==> src/rtl/player_mover_if.sv <==
// Bundle between the player mover, its button/level front end and the collision detector.
// Purely combinational wiring, no latency.
// No backpressure: the detector answers combinationally within the settle window.
interface player_mover_if;
    logic       btn_up;
    logic       btn_down;
    logic       btn_left;
    logic       btn_right;
    logic       level_load;
    logic [2:0] map_sel;
    logic [5:0] det_new_x;
    logic [5:0] det_new_y;
    logic [5:0] cur_x;
    logic [5:0] cur_y;
    logic [2:0] move;
    logic [2:0] map_out;
    logic       moved;
    logic       blocked;

    // The mover itself
    modport master (
        input  btn_up, btn_down, btn_left, btn_right, level_load, map_sel,
        input  det_new_x, det_new_y,
        output cur_x, cur_y, move, map_out, moved, blocked
    );

    // Environment: button front end plus collision detector
    modport slave (
        output btn_up, btn_down, btn_left, btn_right, level_load, map_sel,
        output det_new_x, det_new_y,
        input  cur_x, cur_y, move, map_out, moved, blocked
    );
endinterface

==> src/rtl/player_mover.sv <==
// Owns the player grid position, issues one move to the collision detector and commits its answer.
// Latency: move code valid one edge after a press; result and moved/blocked pulse SETTLE_CYCLES edges later.
// No backpressure: held buttons are rate-limited by a HOLD_CYCLES cooldown, button changes during a request are ignored.
module player_mover #(
    parameter int START_X       = 1,
    parameter int START_Y       = 1,
    parameter int MAX_X         = 19,
    parameter int MAX_Y         = 14,
    parameter int SETTLE_CYCLES = 2,
    parameter int HOLD_CYCLES   = 12500000
) (
    input  logic            clk,
    input  logic            resetn,
    player_mover_if.master  pm
);
    localparam int SW = (SETTLE_CYCLES > 1) ? $clog2(SETTLE_CYCLES) : 1;
    localparam int HW = (HOLD_CYCLES > 1) ? $clog2(HOLD_CYCLES) : 1;
    localparam logic [SW-1:0] SETTLE_LAST = SW'(SETTLE_CYCLES - 1);
    localparam logic [HW-1:0] HOLD_LAST   = HW'(HOLD_CYCLES - 1);
    localparam logic [5:0]    START_X_C   = 6'(START_X);
    localparam logic [5:0]    START_Y_C   = 6'(START_Y);
    localparam logic [5:0]    MAX_X_C     = 6'(MAX_X);
    localparam logic [5:0]    MAX_Y_C     = 6'(MAX_Y);

    typedef enum logic [1:0] {IDLE, REQ, COOL} state_t;

    state_t        r_state;
    logic [SW-1:0] r_settle;
    logic [HW-1:0] r_hold;
    logic [5:0]    r_cur_x;
    logic [5:0]    r_cur_y;
    logic [2:0]    r_move;
    logic [2:0]    r_map;
    logic          r_moved;
    logic          r_blocked;

    logic          w_any;
    logic [2:0]    w_code;
    logic          w_accept;
    logic          w_changed;

    assign w_any     = pm.btn_up | pm.btn_down | pm.btn_left | pm.btn_right;
    // Underflow below 0 shows up as 63 and fails this range check, so it reads as blocked.
    assign w_accept  = (pm.det_new_x <= MAX_X_C) && (pm.det_new_y <= MAX_Y_C);
    assign w_changed = w_accept && ((pm.det_new_x != r_cur_x) || (pm.det_new_y != r_cur_y));

    // Direction encode with priority up > down > left > right
    always_comb begin
        w_code = 3'b000;
        if (pm.btn_up)         w_code = 3'b001;
        else if (pm.btn_down)  w_code = 3'b011;
        else if (pm.btn_left)  w_code = 3'b010;
        else if (pm.btn_right) w_code = 3'b100;
    end

    // Control FSM: request, settle, commit, cooldown; level_load restarts and drops any in-flight commit
    always_ff @(posedge clk) begin
        if (!resetn) begin
            r_state   <= IDLE;
            r_settle  <= '0;
            r_hold    <= '0;
            r_cur_x   <= START_X_C;
            r_cur_y   <= START_Y_C;
            r_move    <= 3'b000;
            r_map     <= 3'b000;
            r_moved   <= 1'b0;
            r_blocked <= 1'b0;
        end else begin
            r_moved   <= 1'b0;
            r_blocked <= 1'b0;
            if (pm.level_load) begin
                r_state  <= IDLE;
                r_settle <= '0;
                r_hold   <= '0;
                r_cur_x  <= START_X_C;
                r_cur_y  <= START_Y_C;
                r_move   <= 3'b000;
                r_map    <= pm.map_sel;
            end else begin
                case (r_state)
                    IDLE: begin
                        if (w_any) begin
                            r_move   <= w_code;
                            r_settle <= '0;
                            r_state  <= REQ;
                        end
                    end
                    REQ: begin
                        if (r_settle == SETTLE_LAST) begin
                            if (w_accept) begin
                                r_cur_x <= pm.det_new_x;
                                r_cur_y <= pm.det_new_y;
                            end
                            r_moved   <= w_changed;
                            r_blocked <= !w_changed;
                            r_move    <= 3'b000;
                            r_hold    <= '0;
                            r_state   <= COOL;
                        end else begin
                            r_settle <= r_settle + 1'b1;
                        end
                    end
                    COOL: begin
                        if (!w_any) begin
                            r_hold  <= '0;
                            r_state <= IDLE;
                        end else if (r_hold == HOLD_LAST) begin
                            r_move   <= w_code;
                            r_settle <= '0;
                            r_hold   <= '0;
                            r_state  <= REQ;
                        end else begin
                            r_hold <= r_hold + 1'b1;
                        end
                    end
                    default: r_state <= IDLE;
                endcase
            end
        end
    end

    assign pm.cur_x   = r_cur_x;
    assign pm.cur_y   = r_cur_y;
    assign pm.move    = r_move;
    assign pm.map_out = r_map;
    assign pm.moved   = r_moved;
    assign pm.blocked = r_blocked;
endmodule
==> src/flat_wrapper.sv <==
// flat-port wrapper written by rule: the top's interface ports become plain ports
module player_mover_flat 
#(
    parameter int START_X       = 1,
    parameter int START_Y       = 1,
    parameter int MAX_X         = 19,
    parameter int MAX_Y         = 14,
    parameter int SETTLE_CYCLES = 2,
    parameter int HOLD_CYCLES   = 12500000
)
  (clk, resetn, pm_btn_up, pm_btn_down, pm_btn_left, pm_btn_right, pm_level_load, pm_map_sel, pm_det_new_x, pm_det_new_y, pm_cur_x, pm_cur_y, pm_move, pm_map_out, pm_moved, pm_blocked);
  player_mover_if pm_i ();
  input  logic clk;
  input  logic resetn;
  input wire logic [$bits(pm_i.btn_up)-1:0] pm_btn_up;
  input wire logic [$bits(pm_i.btn_down)-1:0] pm_btn_down;
  input wire logic [$bits(pm_i.btn_left)-1:0] pm_btn_left;
  input wire logic [$bits(pm_i.btn_right)-1:0] pm_btn_right;
  input wire logic [$bits(pm_i.level_load)-1:0] pm_level_load;
  input wire logic [$bits(pm_i.map_sel)-1:0] pm_map_sel;
  input wire logic [$bits(pm_i.det_new_x)-1:0] pm_det_new_x;
  input wire logic [$bits(pm_i.det_new_y)-1:0] pm_det_new_y;
  output wire logic [$bits(pm_i.cur_x)-1:0] pm_cur_x;
  output wire logic [$bits(pm_i.cur_y)-1:0] pm_cur_y;
  output wire logic [$bits(pm_i.move)-1:0] pm_move;
  output wire logic [$bits(pm_i.map_out)-1:0] pm_map_out;
  output wire logic [$bits(pm_i.moved)-1:0] pm_moved;
  output wire logic [$bits(pm_i.blocked)-1:0] pm_blocked;
  assign pm_i.btn_up = pm_btn_up;
  assign pm_i.btn_down = pm_btn_down;
  assign pm_i.btn_left = pm_btn_left;
  assign pm_i.btn_right = pm_btn_right;
  assign pm_i.level_load = pm_level_load;
  assign pm_i.map_sel = pm_map_sel;
  assign pm_i.det_new_x = pm_det_new_x;
  assign pm_i.det_new_y = pm_det_new_y;
  assign pm_cur_x = pm_i.cur_x;
  assign pm_cur_y = pm_i.cur_y;
  assign pm_move = pm_i.move;
  assign pm_map_out = pm_i.map_out;
  assign pm_moved = pm_i.moved;
  assign pm_blocked = pm_i.blocked;
  player_mover #(.START_X(START_X), .START_Y(START_Y), .MAX_X(MAX_X), .MAX_Y(MAX_Y), .SETTLE_CYCLES(SETTLE_CYCLES), .HOLD_CYCLES(HOLD_CYCLES)) u_core (.clk(clk), .resetn(resetn), .pm(pm_i));
endmodule
==> config.mk <==
export PLATFORM = asap7
export DESIGN_NAME = player_mover_flat
export DESIGN_NICKNAME = d
export VERILOG_FILES = /design/src/rtl/player_mover_if.sv /design/src/rtl/player_mover.sv /design/src/flat_wrapper.sv
export SDC_FILE = /design/constraint.sdc
export NUM_CORES = 1
export LEC_CHECK = 0
export BUFFER_PORTS_ARGS = -buffer_cell BUFx3_ASAP7_75t_R
export CAP_MARGIN = 0
export CORE_AREA = 1 1 7.8 10.7
export CORNER = BC
export DETAILED_ROUTE_END_ITERATION = 6
export DIE_AREA = 0 0 8.8 11.7
export MAX_ROUTING_LAYER = M5
export PLACE_DENSITY_LB_ADDON = 0.15
export SLEW_MARGIN = 20
export SYNTH_ARGS = -nofsm -noshare
export SYNTH_HDL_FRONTEND = slang
export SYNTH_SLANG_ARGS = --single-unit
==> constraint.sdc <==
# times in ps, capacitances in fF
create_clock -name clk -period 300 [get_ports clk]
set_input_delay 30 -clock clk [delete_from_list [all_inputs] [get_ports clk]]
set_output_delay 30 -clock clk [all_outputs]
set_load 5 [all_outputs]
[Word level (Yosys, flattened, before mapping)]
Cells that the tools add are included.
Word-level totals
  bits in registers: 47
  output and inout port bits: 20
  logic and storage cells: 66
  bits of input ports: 22
Operators by class
  reduce and logical (&&, ||, !) cells: 14
  $lt $le $gt $ge: 2
  bitwise gates (word level): 6
  add/sub/neg operators: 2
  equality and inequality tests: 10
  muxes and demuxes: 23
Operator list (count)
  $mux W24: 3
  $pmux W24 S2: 1
  $add A24 B1 Y24 const B: 1
  $eq A24 B24 Y1 const B: 1
  $mux W3: 8
  $ne A6 B6 Y1: 2
  $pmux W3 S3: 1
  $mux W2: 4
  $ne A2 B1 Y1 const B: 4
  $le A6 B4 Y1 const B: 1
  $le A6 B5 Y1 const B: 1
  $pmux W2 S3: 1
  $reduce_and A3 Y1: 2
  $reduce_and A5 Y1: 1
  $mux W1: 4
  $reduce_and A4 Y1: 1
  $reduce_or A4 Y1: 1
  $ne A3 B3 Y1 const B: 1
  $not A1 Y1: 3
  $or A1 B1 Y1: 3
  $pmux W1 S3: 1
  $reduce_bool A3 Y1: 1
  $eq A2 B1 Y1 const B: 1
  $eq A2 B2 Y1 const B: 1
  other kinds (8): 9

[Depth between registers and ports, before layout]
Gate-level depths: netlist of the first run.
  depth after elaboration: 7
  depth in mapped cells: 8
  gate-level depth less buffers: 6

[Least setup slack after synthesis of the first run]
Ideal clock, no wire load.
  path kind: register to register
  from: reg u_core.r_hold[10]
  to: reg u_core.r_hold[19]
  clock period less this slack: 217.0 ps
  data required time: 285.1 ps
  setup slack: 83.0 ps
  setup time: 14.9 ps
  data arrival time: 202.1 ps
  path buffers: 1
  cell stages (with the launch flop): 7
  cells stage by stage: DFFHQNx1 -> OR4x1 -> BUFx3 -> OR4x1 -> OR5x1 -> XOR2x2 -> AND2x4
Between the ends
  word-level cells in the longest chain between the ends: 4
  elaborated cells on any way between the ends: 5
  those cells by class: add/sub: 1; eq/ne: 1; mux: 3
Ends and longest elaborated chain
  start: declaration: line player_mover.sv:29  | logic [HW-1:0] r_hold;
  start signal: assignment: line player_mover.sv:113  | r_hold <= r_hold + 1'b1;
  $add A24 B1 Y24 / $eq A24 B24 Y1 (equally long branches): line player_mover.sv:113, player_mover.sv:107
  $mux W24 (*): line player_mover.sv:107  | end else if (r_hold == HOLD_LAST) begin
  $mux W24 (*): line player_mover.sv:104  | if (!w_any) begin
  $pmux W24 S2 (*): line player_mover.sv:80  | case (r_state)
Every way passes the cells marked *; elsewhere a longest branch is shown, timed or not.
A chain may end at the register's enable or synchronous reset.

[Final worst setup path of the first run]
  from: reg u_core.r_hold[10]
  to: reg u_core.r_hold[4]
Between the ends
  word-level cells in the longest chain between the ends: 4
Ends and longest elaborated chain (line)
  $eq A24 B24 Y1: player_mover.sv:107
  $mux W24: player_mover.sv:107
  $mux W24: player_mover.sv:104
  $pmux W24 S2: player_mover.sv:80
Every way passes these cells.

==> results.cfg, run 1 <==
[critical_path]
crit_path_start = u_core.r_hold[10]
max_stage_delay_ps = 55
rrSetupSlack_ps = 59
cp_common_cell = NOR2x1
worstPathRequired_ps = 340
r2r_start = u_core.r_hold[10]
cp_slowest_cell = DFFHQNx1
arrival_ps = 281
crit_path_cell_trace = OR4x1, NOR2x1, AO31x2, NOR2x1, OA21x2, OA211x2
critical_path_class = reg2reg
reg2regPathDepth = 6
path_depth = 6
worst_setup_path_start_kind = flop
crit_path_end_kind = flop
r2r_end = u_core.r_hold[4]
path_buf_inv = 0
crit_fanout = 24
crit_family = compound AO/OA/AOI/OAI gates

[floorplan]
die_w_um = 8.80
dieArea_sq_um = 103
std_cell_rows = 35
core-area_sq_um = 63.8
io_pins = 42
start_util_pct = 53.8
die_h_um = 11.7

[logic_synthesis]
synth_cell_type_count = 28
synth_area_leader_cell = DFFHQNx1
async_reset_ff_share_pct = 0
yosys-top-cells-count = 47 x DFFHQNx1, 28 x INVx1, 22 x XOR2x2
syn_inst = 255
synth_area_per_cell_sq_um = 0.135
ys_warn_count = 1
synth-seq-area-share_pct = 39.9
synth_top_area_share_pct = 39.9
synthTopCellsByArea = DFFHQNx1 40%, XOR2x2 10%, OA211x2 4.4%
synth_area_sq_um = 34.3
syn_nets = 277
synth-seq-cells = 47
synth_flop_cell = DFFHQNx1
yosysMostFrequentCell = DFFHQNx1

[place]
dp_slack_ps = 58.4
port_buffers = 41
place_area_sq_um = 39.0
place.gp.congestion = 0.571
dp_cells = 355
hpwl_um = 439

[sta]
fmax_ghz = 4.15
period_share_pct = 80.3
tightest_slew_ps = 67.8
slew_viol_final = 0
period_needed_ps = 241
finalSetupViolCount = 0
rsz0062_at_grt = no
hold_violations = 0
skew_ps = 4.52
maxSlewHeadroom_pct = 78.8
finalSetupTns_ps = 0
fin_ws_ps = 59.0

[finish]
fin_cells = 363
nets = 315
stdcell_area_sq_um = 39.8
ff_latch_area_sq_um = 13.7
multi_input_area_sq_um = 18.4
diodes = 0
drive_gt1_share_pct = 39.6
fillers = 351
area_growth_pct = 16.0

[hold_path]
hold_path_end = u_core.pm.map_out[0]
min_path_type = in2reg
min-delay-start = pm_map_sel[0]
holdPathStages = 2

[routing]
vias = 2292
routed_wl_um = 574
route.m4.wl_um = 28
drcViolationCount = 0
firstDrtPassIters = 4
drt_iter0_markers = 51
ant_nets = 0
wire_per_inst_um = 1.58
wl_m2_um = 216
detailroute.wirelength.m3_um = 310
vias_per_cell = 6.31

[run]
maxCapViolCount = 0

[grt]
grt_max_degree = 25
grt_pass1_wl_um = 963
grt_pass1_vias = 2260
grt.total_usage_pct = 9.41
overflow = 0

[clock_network]
tritoncts = built
htree_levels = 2
clock_latency_ps = 41
ctsHoldBuffers = 0
numCtsBuffers = 5
cts.sinks = 47
clock_path_buffers = 2
post-cts-setup-buffer-count = 0
ctsResizeCount = 0
ctsRootBufferMaster = BUFx2
clk_pin_slew_ps = 31

[pwr]
power.leakage_nw = 25.3
p_per_area_nw_per_um2 = 10100
peakVddDrop_mv = 2.17
total_power_uw = 403

[status]
status = finished, final reports clean
[worst register-to-register path, stage delays in order, from the launching register on]
cell      delay, ps
DFFHQNx1         55
OR4x1            53
NOR2x1           16
AO31x2           21
NOR2x1           10
OA21x2           41
OA211x2          43
[area by class of cell]
cell class / instances / share of cell area, %
multi-input combinational: 168 / 46.2
sequential: 47 / 34.4
timing repair buffer: 43 / 9.41
tap: 70 / 5.13
inverter: 28 / 3.08
clock buffer: 7 / 1.79
[flip-flops by register name (all words and copies together) (netlist names)]
| register | flops |
|---|---|
| u_core.pm.blocked | 1 |
| u_core.pm.cur_x | 6 |
| u_core.pm.cur_y | 6 |
| u_core.pm.map_out | 3 |
| u_core.pm.move | 3 |
| u_core.pm.moved | 1 |
| u_core.r_hold | 24 |
| u_core.r_settle | 1 |
| u_core.r_state | 2 |
[cells in the final DEF, fill, tap and decap left out, types with 13 or more instances in the layout]
master and instances:
NAND2x1 17, XOR2x2 22, AND3x1 16, OR3x1 16, BUFx3 42, DFFHQNx1 47, OR4x1 13, OA211x2 13
INVx1 28
[how the worst max path moves through the flow]
| stage | endpoint | slack [ps] |
|---|---|---|
| 3_3_place_gp | u_core.r_hold[4] | 62 |
| 5_1_grt | u_core.r_hold[4] | 52 |
| 6_report | u_core.r_hold[4] | 59 |
| 4_1_cts | u_core.r_hold[4] | 61 |
| 3_5_place_dp | u_core.r_hold[4] | 58 |
| 2_1_floorplan | u_core.r_hold[19] | 83 |
[layer usage]
metal	global-route usage [%]	up-vias	share of wire, %
M7	-	-	0
M6	-	0	0
M5	2.36	0	3.3
M4	2.49	25	4.9
M3	16.3	89	54
M2	13.7	1224	38
M1	-	954	-
[kinds of logic (layout without fill, tap and decap cells)]
logic type | after synthesis | in the layout | synth area share (%)
AND/OR/NAND/NOR | 108 | 108 | 30.2
flip-flops | 47 | 47 | 39.9
buffers and inverters | 40 | 78 | 6.50
AO/OA/AOI/OAI | 38 | 38 | 13.0
XOR/XNOR | 22 | 22 | 10.3
[metrics by stage]
stage	util, %	hold WS (ps)
after floorplan	-	35.2
after global placement	61.2	43.9
after detailed placement	61.2	44.5
after CTS	62.3	0.618
after global routing	62.4	2.51
final	62.4	5.76
[where the power goes]
group	switching (mW)	internal [mW]	total, mW
Combinational	0.0165	0.0198	0.0362
Sequential	0.00179	0.237	0.239
Clock	0.0748	0.0534	0.128
Total	0.0931	0.310	0.403
Note: power is estimated with default switching activity, not from simulation.
==> inputs of run 2 (changes only) <==
- clock period: 300 -> 232 ps (I/O delays scaled with it)
==> run 2 against run 1 <==
Net effect:
- critical path depth unchanged
- wire length increased by 6.1%
- utilization rose by 2.6 points
- die area unchanged
- cell count increased by 5.8%
- global-route usage rose by 0.53 points
- largest power group unchanged
==> results.cfg, run 2 (synthesis gave the netlist of run 1 again) <==
[status]
status = finished, final reports clean

[routing]
routed_wl_um = 609
firstDrtPassIters = 4
vias_per_cell = 6.23
drt_iter0_markers = 44
vias = 2392
drcViolationCount = 0
ant_nets = 0
wire_per_inst_um = 1.59

[critical_path]
max_stage_delay_ps = 47
worstPathRequired_ps = 265
crit_path_cell_trace = INVx1, OR3x2, AO211x2, OR4x1, XOR2x2, AND2x2
critical_path_class = reg2reg
crit_path_end_kind = flop
cp_slowest_cell = OR4x1
r2r_start = u_core.r_state[1]
reg2regPathDepth = 6
crit_path_start = u_core.r_state[1]
worst_setup_path_start_kind = flop
arrival_ps = 246
crit_fanout = 8

[finish]
diodes = 0
final_common_cell = BUFx3
nets = 335
fillers = 335
final_cell_mix = 50 x BUFx3, 47 x DFFHQNx1, 28 x INVx1
area_growth_pct = 20.9
stdcell_area_sq_um = 41.5
drive_gt1_share_pct = 43.6
multi_input_area_sq_um = 18.4
regMostFlops = u_core.r_hold
largest_reg_flops = 24
ff_latch_area_sq_um = 13.7

[place]
hpwl_um = 471
port_buffers = 41
place_area_sq_um = 40.0
place.gp.congestion = 0.573

[sta]
tightest_slew_ps = 62.5
rsz0062_at_grt = no
slew_viol_final = 0
hold_violations = 0
fmax_ghz = 4.71
finalSetupViolCount = 0
finalSetupTns_ps = 0
maxSlewHeadroom_pct = 80.5
period_needed_ps = 212
period_share_pct = 91.4
skew_ps = 3.59

[floorplan]
dieArea_sq_um = 103
core-area_sq_um = 63.8
die_w_um = 8.80
die_h_um = 11.7
io_pins = 42
start_util_pct = 53.8
std_cell_rows = 35

[clock_network]
clock_path_buffers = 2
cts.sinks = 47
clock_latency_ps = 41
numCtsBuffers = 5
clk_pin_slew_ps = 30
htree_levels = 2
post-cts-setup-buffer-count = 0
tritoncts = built
ctsHoldBuffers = 6
ctsRootBufferMaster = BUFx2
ctsResizeCount = 0

[run]
maxCapViolCount = 0

[pwr]
p_per_area_nw_per_um2 = 12400
peakVddDrop_mv = 2.61
power.leakage_nw = 27.3
total_power_uw = 513

[grt]
grt_max_degree = 20
overflow = 0
grt_pass1_vias = 2430
grt.total_usage_pct = 9.93
grt_pass1_wl_um = 1020

[hold_path]
min-delay-start = pm_det_new_y[3]
holdPathStages = 2
min_path_type = in2reg
-- run 2: path summary, 6_finish.rpt --
kind                                           end  slack, ps
worst max-delay path             u_core.r_hold[10]         20
worst min-delay path            u_core.pm.cur_y[3]          2
worst max register to register   u_core.r_hold[10]         20
worst min register to register   u_core.pm.move[1]         45
-- run 2: critical path, delay by kind of cell (launching register included) --
family	cells	cell delay [ps]
XOR/XNOR	1	33
AND/OR/NAND/NOR	3	93
AO/OA/AOI/OAI	1	24
flip-flops	1	43
buffers and inverters	1	11
-- run 2: stage by stage --
step | setup WS (ps) | util, % | cells | hold WS (ps)
2_1_floorplan | 15.0 | - | 255 | 28.4
5_1_grt | 13.6 | 65.1 | 384 | 0.498
4_1_cts | 20.2 | 64.5 | 379 | 0.427
3_5_place_dp | 17.5 | 62.7 | 365 | 40.4
3_3_place_gp | 19.3 | 62.7 | 365 | 40.4
6_report | 19.9 | 65.1 | 384 | 2.38
-- run 2: final cells by class --
class,instances,area share (%)
Multi-Input combinational cell,168,44.3
Inverter,28,2.95
Timing Repair Buffer,63,13.2
Sequential cell,47,33.0
Clock buffer,8,1.62
Tap cell,70,4.92
-- run 2: report_power, final --
part	leakage [nW]	internal, mW	switching (mW)
Sequential	7.65	0.306	0.00180
Clock	0.435	0.0555	0.0968
Combinational	19.2	0.0294	0.0231
-- run 2: layer usage --
metal	track usage [%]	vias to the layer above	wire (um)
M7	-	-	0
M6	-	0	0
M5	3.15	0	30
M4	2.09	33	32
M3	16.9	102	323
M2	14.7	1262	223
M1	-	995	-
==> inputs of run 3 (changes only) <==
==> constraint.sdc (replaced) <==
# times in ps, capacitances in fF
create_clock -name clk -period 232 [get_ports clk]
set_input_delay 46.4 -clock clk [delete_from_list [all_inputs] [get_ports clk]]
set_output_delay 46.4 -clock clk [all_outputs]
set_load 5 [all_outputs]
==> run 3 against run 2 <==
Net effect:
- count of clock-buffer cells in the layout stayed put
- critical path type unchanged
- fmax is 0.88% higher
- largest power group unchanged
- critical endpoint is now u_core.r_hold[12]
- combinational power is 6.3% lower
- sequential power hardly changed
- largest cell class unchanged
- first-iteration DRC count is 20% lower
==> results.cfg, run 3 (synthesis gave the netlist of run 1 again) <==
[finish]
multi_input_area_sq_um = 18.4
diodes = 0
final_cell_mix = 55 x BUFx3, 47 x DFFHQNx1, 28 x INVx1
fillers = 344
area_growth_pct = 20.5
nets = 328
final_common_cell = BUFx3
utilization_pct = 64.8
drive_gt1_share_pct = 42.3
largest_reg_flops = 24
regMostFlops = u_core.r_hold
ff_latch_area_sq_um = 13.7

[sta]
hold_slack_ps = 17.8
tightest_slew_ps = 65.4
period_share_pct = 90.6
fmax_ghz = 4.76
slew_viol_final = 0
hold_violations = 0
maxSlewHeadroom_pct = 79.6
rsz0062_at_grt = no
skew_ps = 4.13
finalSetupTns_ps = 0
period_needed_ps = 210
finalSetupViolCount = 0

[clock_network]
clock_path_buffers = 2
clk_pin_slew_ps = 31
ctsResizeCount = 0
numCtsBuffers = 5
clock_latency_ps = 41
tritoncts = built
cts.sinks = 47
post-cts-setup-buffer-count = 0
ctsRootBufferMaster = BUFx2
ctsHoldBuffers = 0
htree_levels = 2

[pwr]
seq_power_share_pct = 54.5
peakVddDrop_mv = 3.67
internal_power_uw = 441
switchingPower_uw = 124
total_power_uw = 565
swShare_pct = 22.0
pwr-share-clk_pct = 36.8
power_frac_comb_pct = 8.7
p_per_area_nw_per_um2 = 13700
power.leakage_nw = 27.6

[grt]
grt.total_usage_pct = 9.74
grt_pass1_vias = 2398
grt_max_degree = 20
grt_pass1_wl_um = 999
overflow = 0

[critical_path]
cp_slowest_cell = DFFHQNx1
rrSetupSlack_ps = 22
crit_path_cell_trace = INVx1, OR3x2, AO211x2, OR4x1, BUFx3, OAI21x1, AND3x1
crit_path_end_kind = flop
max_stage_delay_ps = 43
critical_path_class = reg2reg
crit_fanout = 7
worstPathRequired_ps = 264
arrival_ps = 243
worst_setup_path_start_kind = flop

[routing]
vias = 2350
firstDrtPassIters = 2
wire_per_inst_um = 1.58
vias_per_cell = 6.23
ant_nets = 0
drcViolationCount = 0
routed_wl_um = 597
drt_iter0_markers = 35

[floorplan]
die_h_um = 11.7
start_util_pct = 53.8
io_pins = 42
core-area_sq_um = 63.8
std_cell_rows = 35
die_w_um = 8.80
dieArea_sq_um = 103

[run]
maxCapViolCount = 0

[place]
place.gp.congestion = 0.597
port_buffers = 41
hpwl_um = 476

[status]
status = finished, final reports clean

[hold_path]
min_path_type = in2reg
==> run 3: cell types whose count changed in the layout (fill, tap and decap cells not counted), sizes merged <==
cell,before,now
BUF,71,64
==> run 3: through the flow <==
step / instance area (sq um) / std cells / setup WS (ps)
after floorplan: 34.3 / 255 / 15.0
after global placement: 40.3 / 369 / 23.0
after detailed placement: 40.3 / 369 / 20.2
after CTS: 41.3 / 377 / 22.4
after global routing: 41.3 / 377 / 14.9
final: 41.3 / 377 / 21.7
==> run 3: cell type report <==
class                      instances  area share [%]
inverter                          28            2.96
clock buffer                       8            2.50
tap                               70            4.94
sequential                        47            33.1
multi-input combinational        168            44.5
timing repair buffer              56            12.0
==> run 3: worst paths after layout <==
| check | from | endpoint | depth (start not counted) |
|---|---|---|---|
| min | pm_btn_right | u_core.pm.move[2] | 2 |
| max | u_core.r_state[1] | u_core.r_hold[12] | 7 |
| max reg2reg | u_core.r_state[1] | u_core.r_hold[12] | 7 |
| min reg2reg | u_core.pm.move[1] | u_core.pm.move[1] | 2 |
==> run 3: critical path, delay by kind of cell, from the launching register on <==
kind / cells / cell delay, ps
flip-flops: 1 / 43
AO/OA/AOI/OAI: 2 / 33
buffers and inverters: 2 / 33
AND/OR/NAND/NOR: 3 / 91
==> run 3: routing by layer <==
metal	vias up	GRT usage (%)	wire length [um]
M7	-	-	0
M6	0	-	0
M5	0	2.28	21
M4	25	2.09	27
M3	100	17.5	330
M2	1244	13.9	218
M1	981	-	-
==> run 3: power groups by stage <==
stage	sequential (mW)	combinational [mW]	clock (mW)
global route	0.309	0.0512	0.218
CTS	0.308	0.0495	0.210
floorplan	0.321	0.0287	0
detailed placement	0.320	0.0494	0
global placement	0.320	0.0493	0
finish	0.308	0.0492	0.208
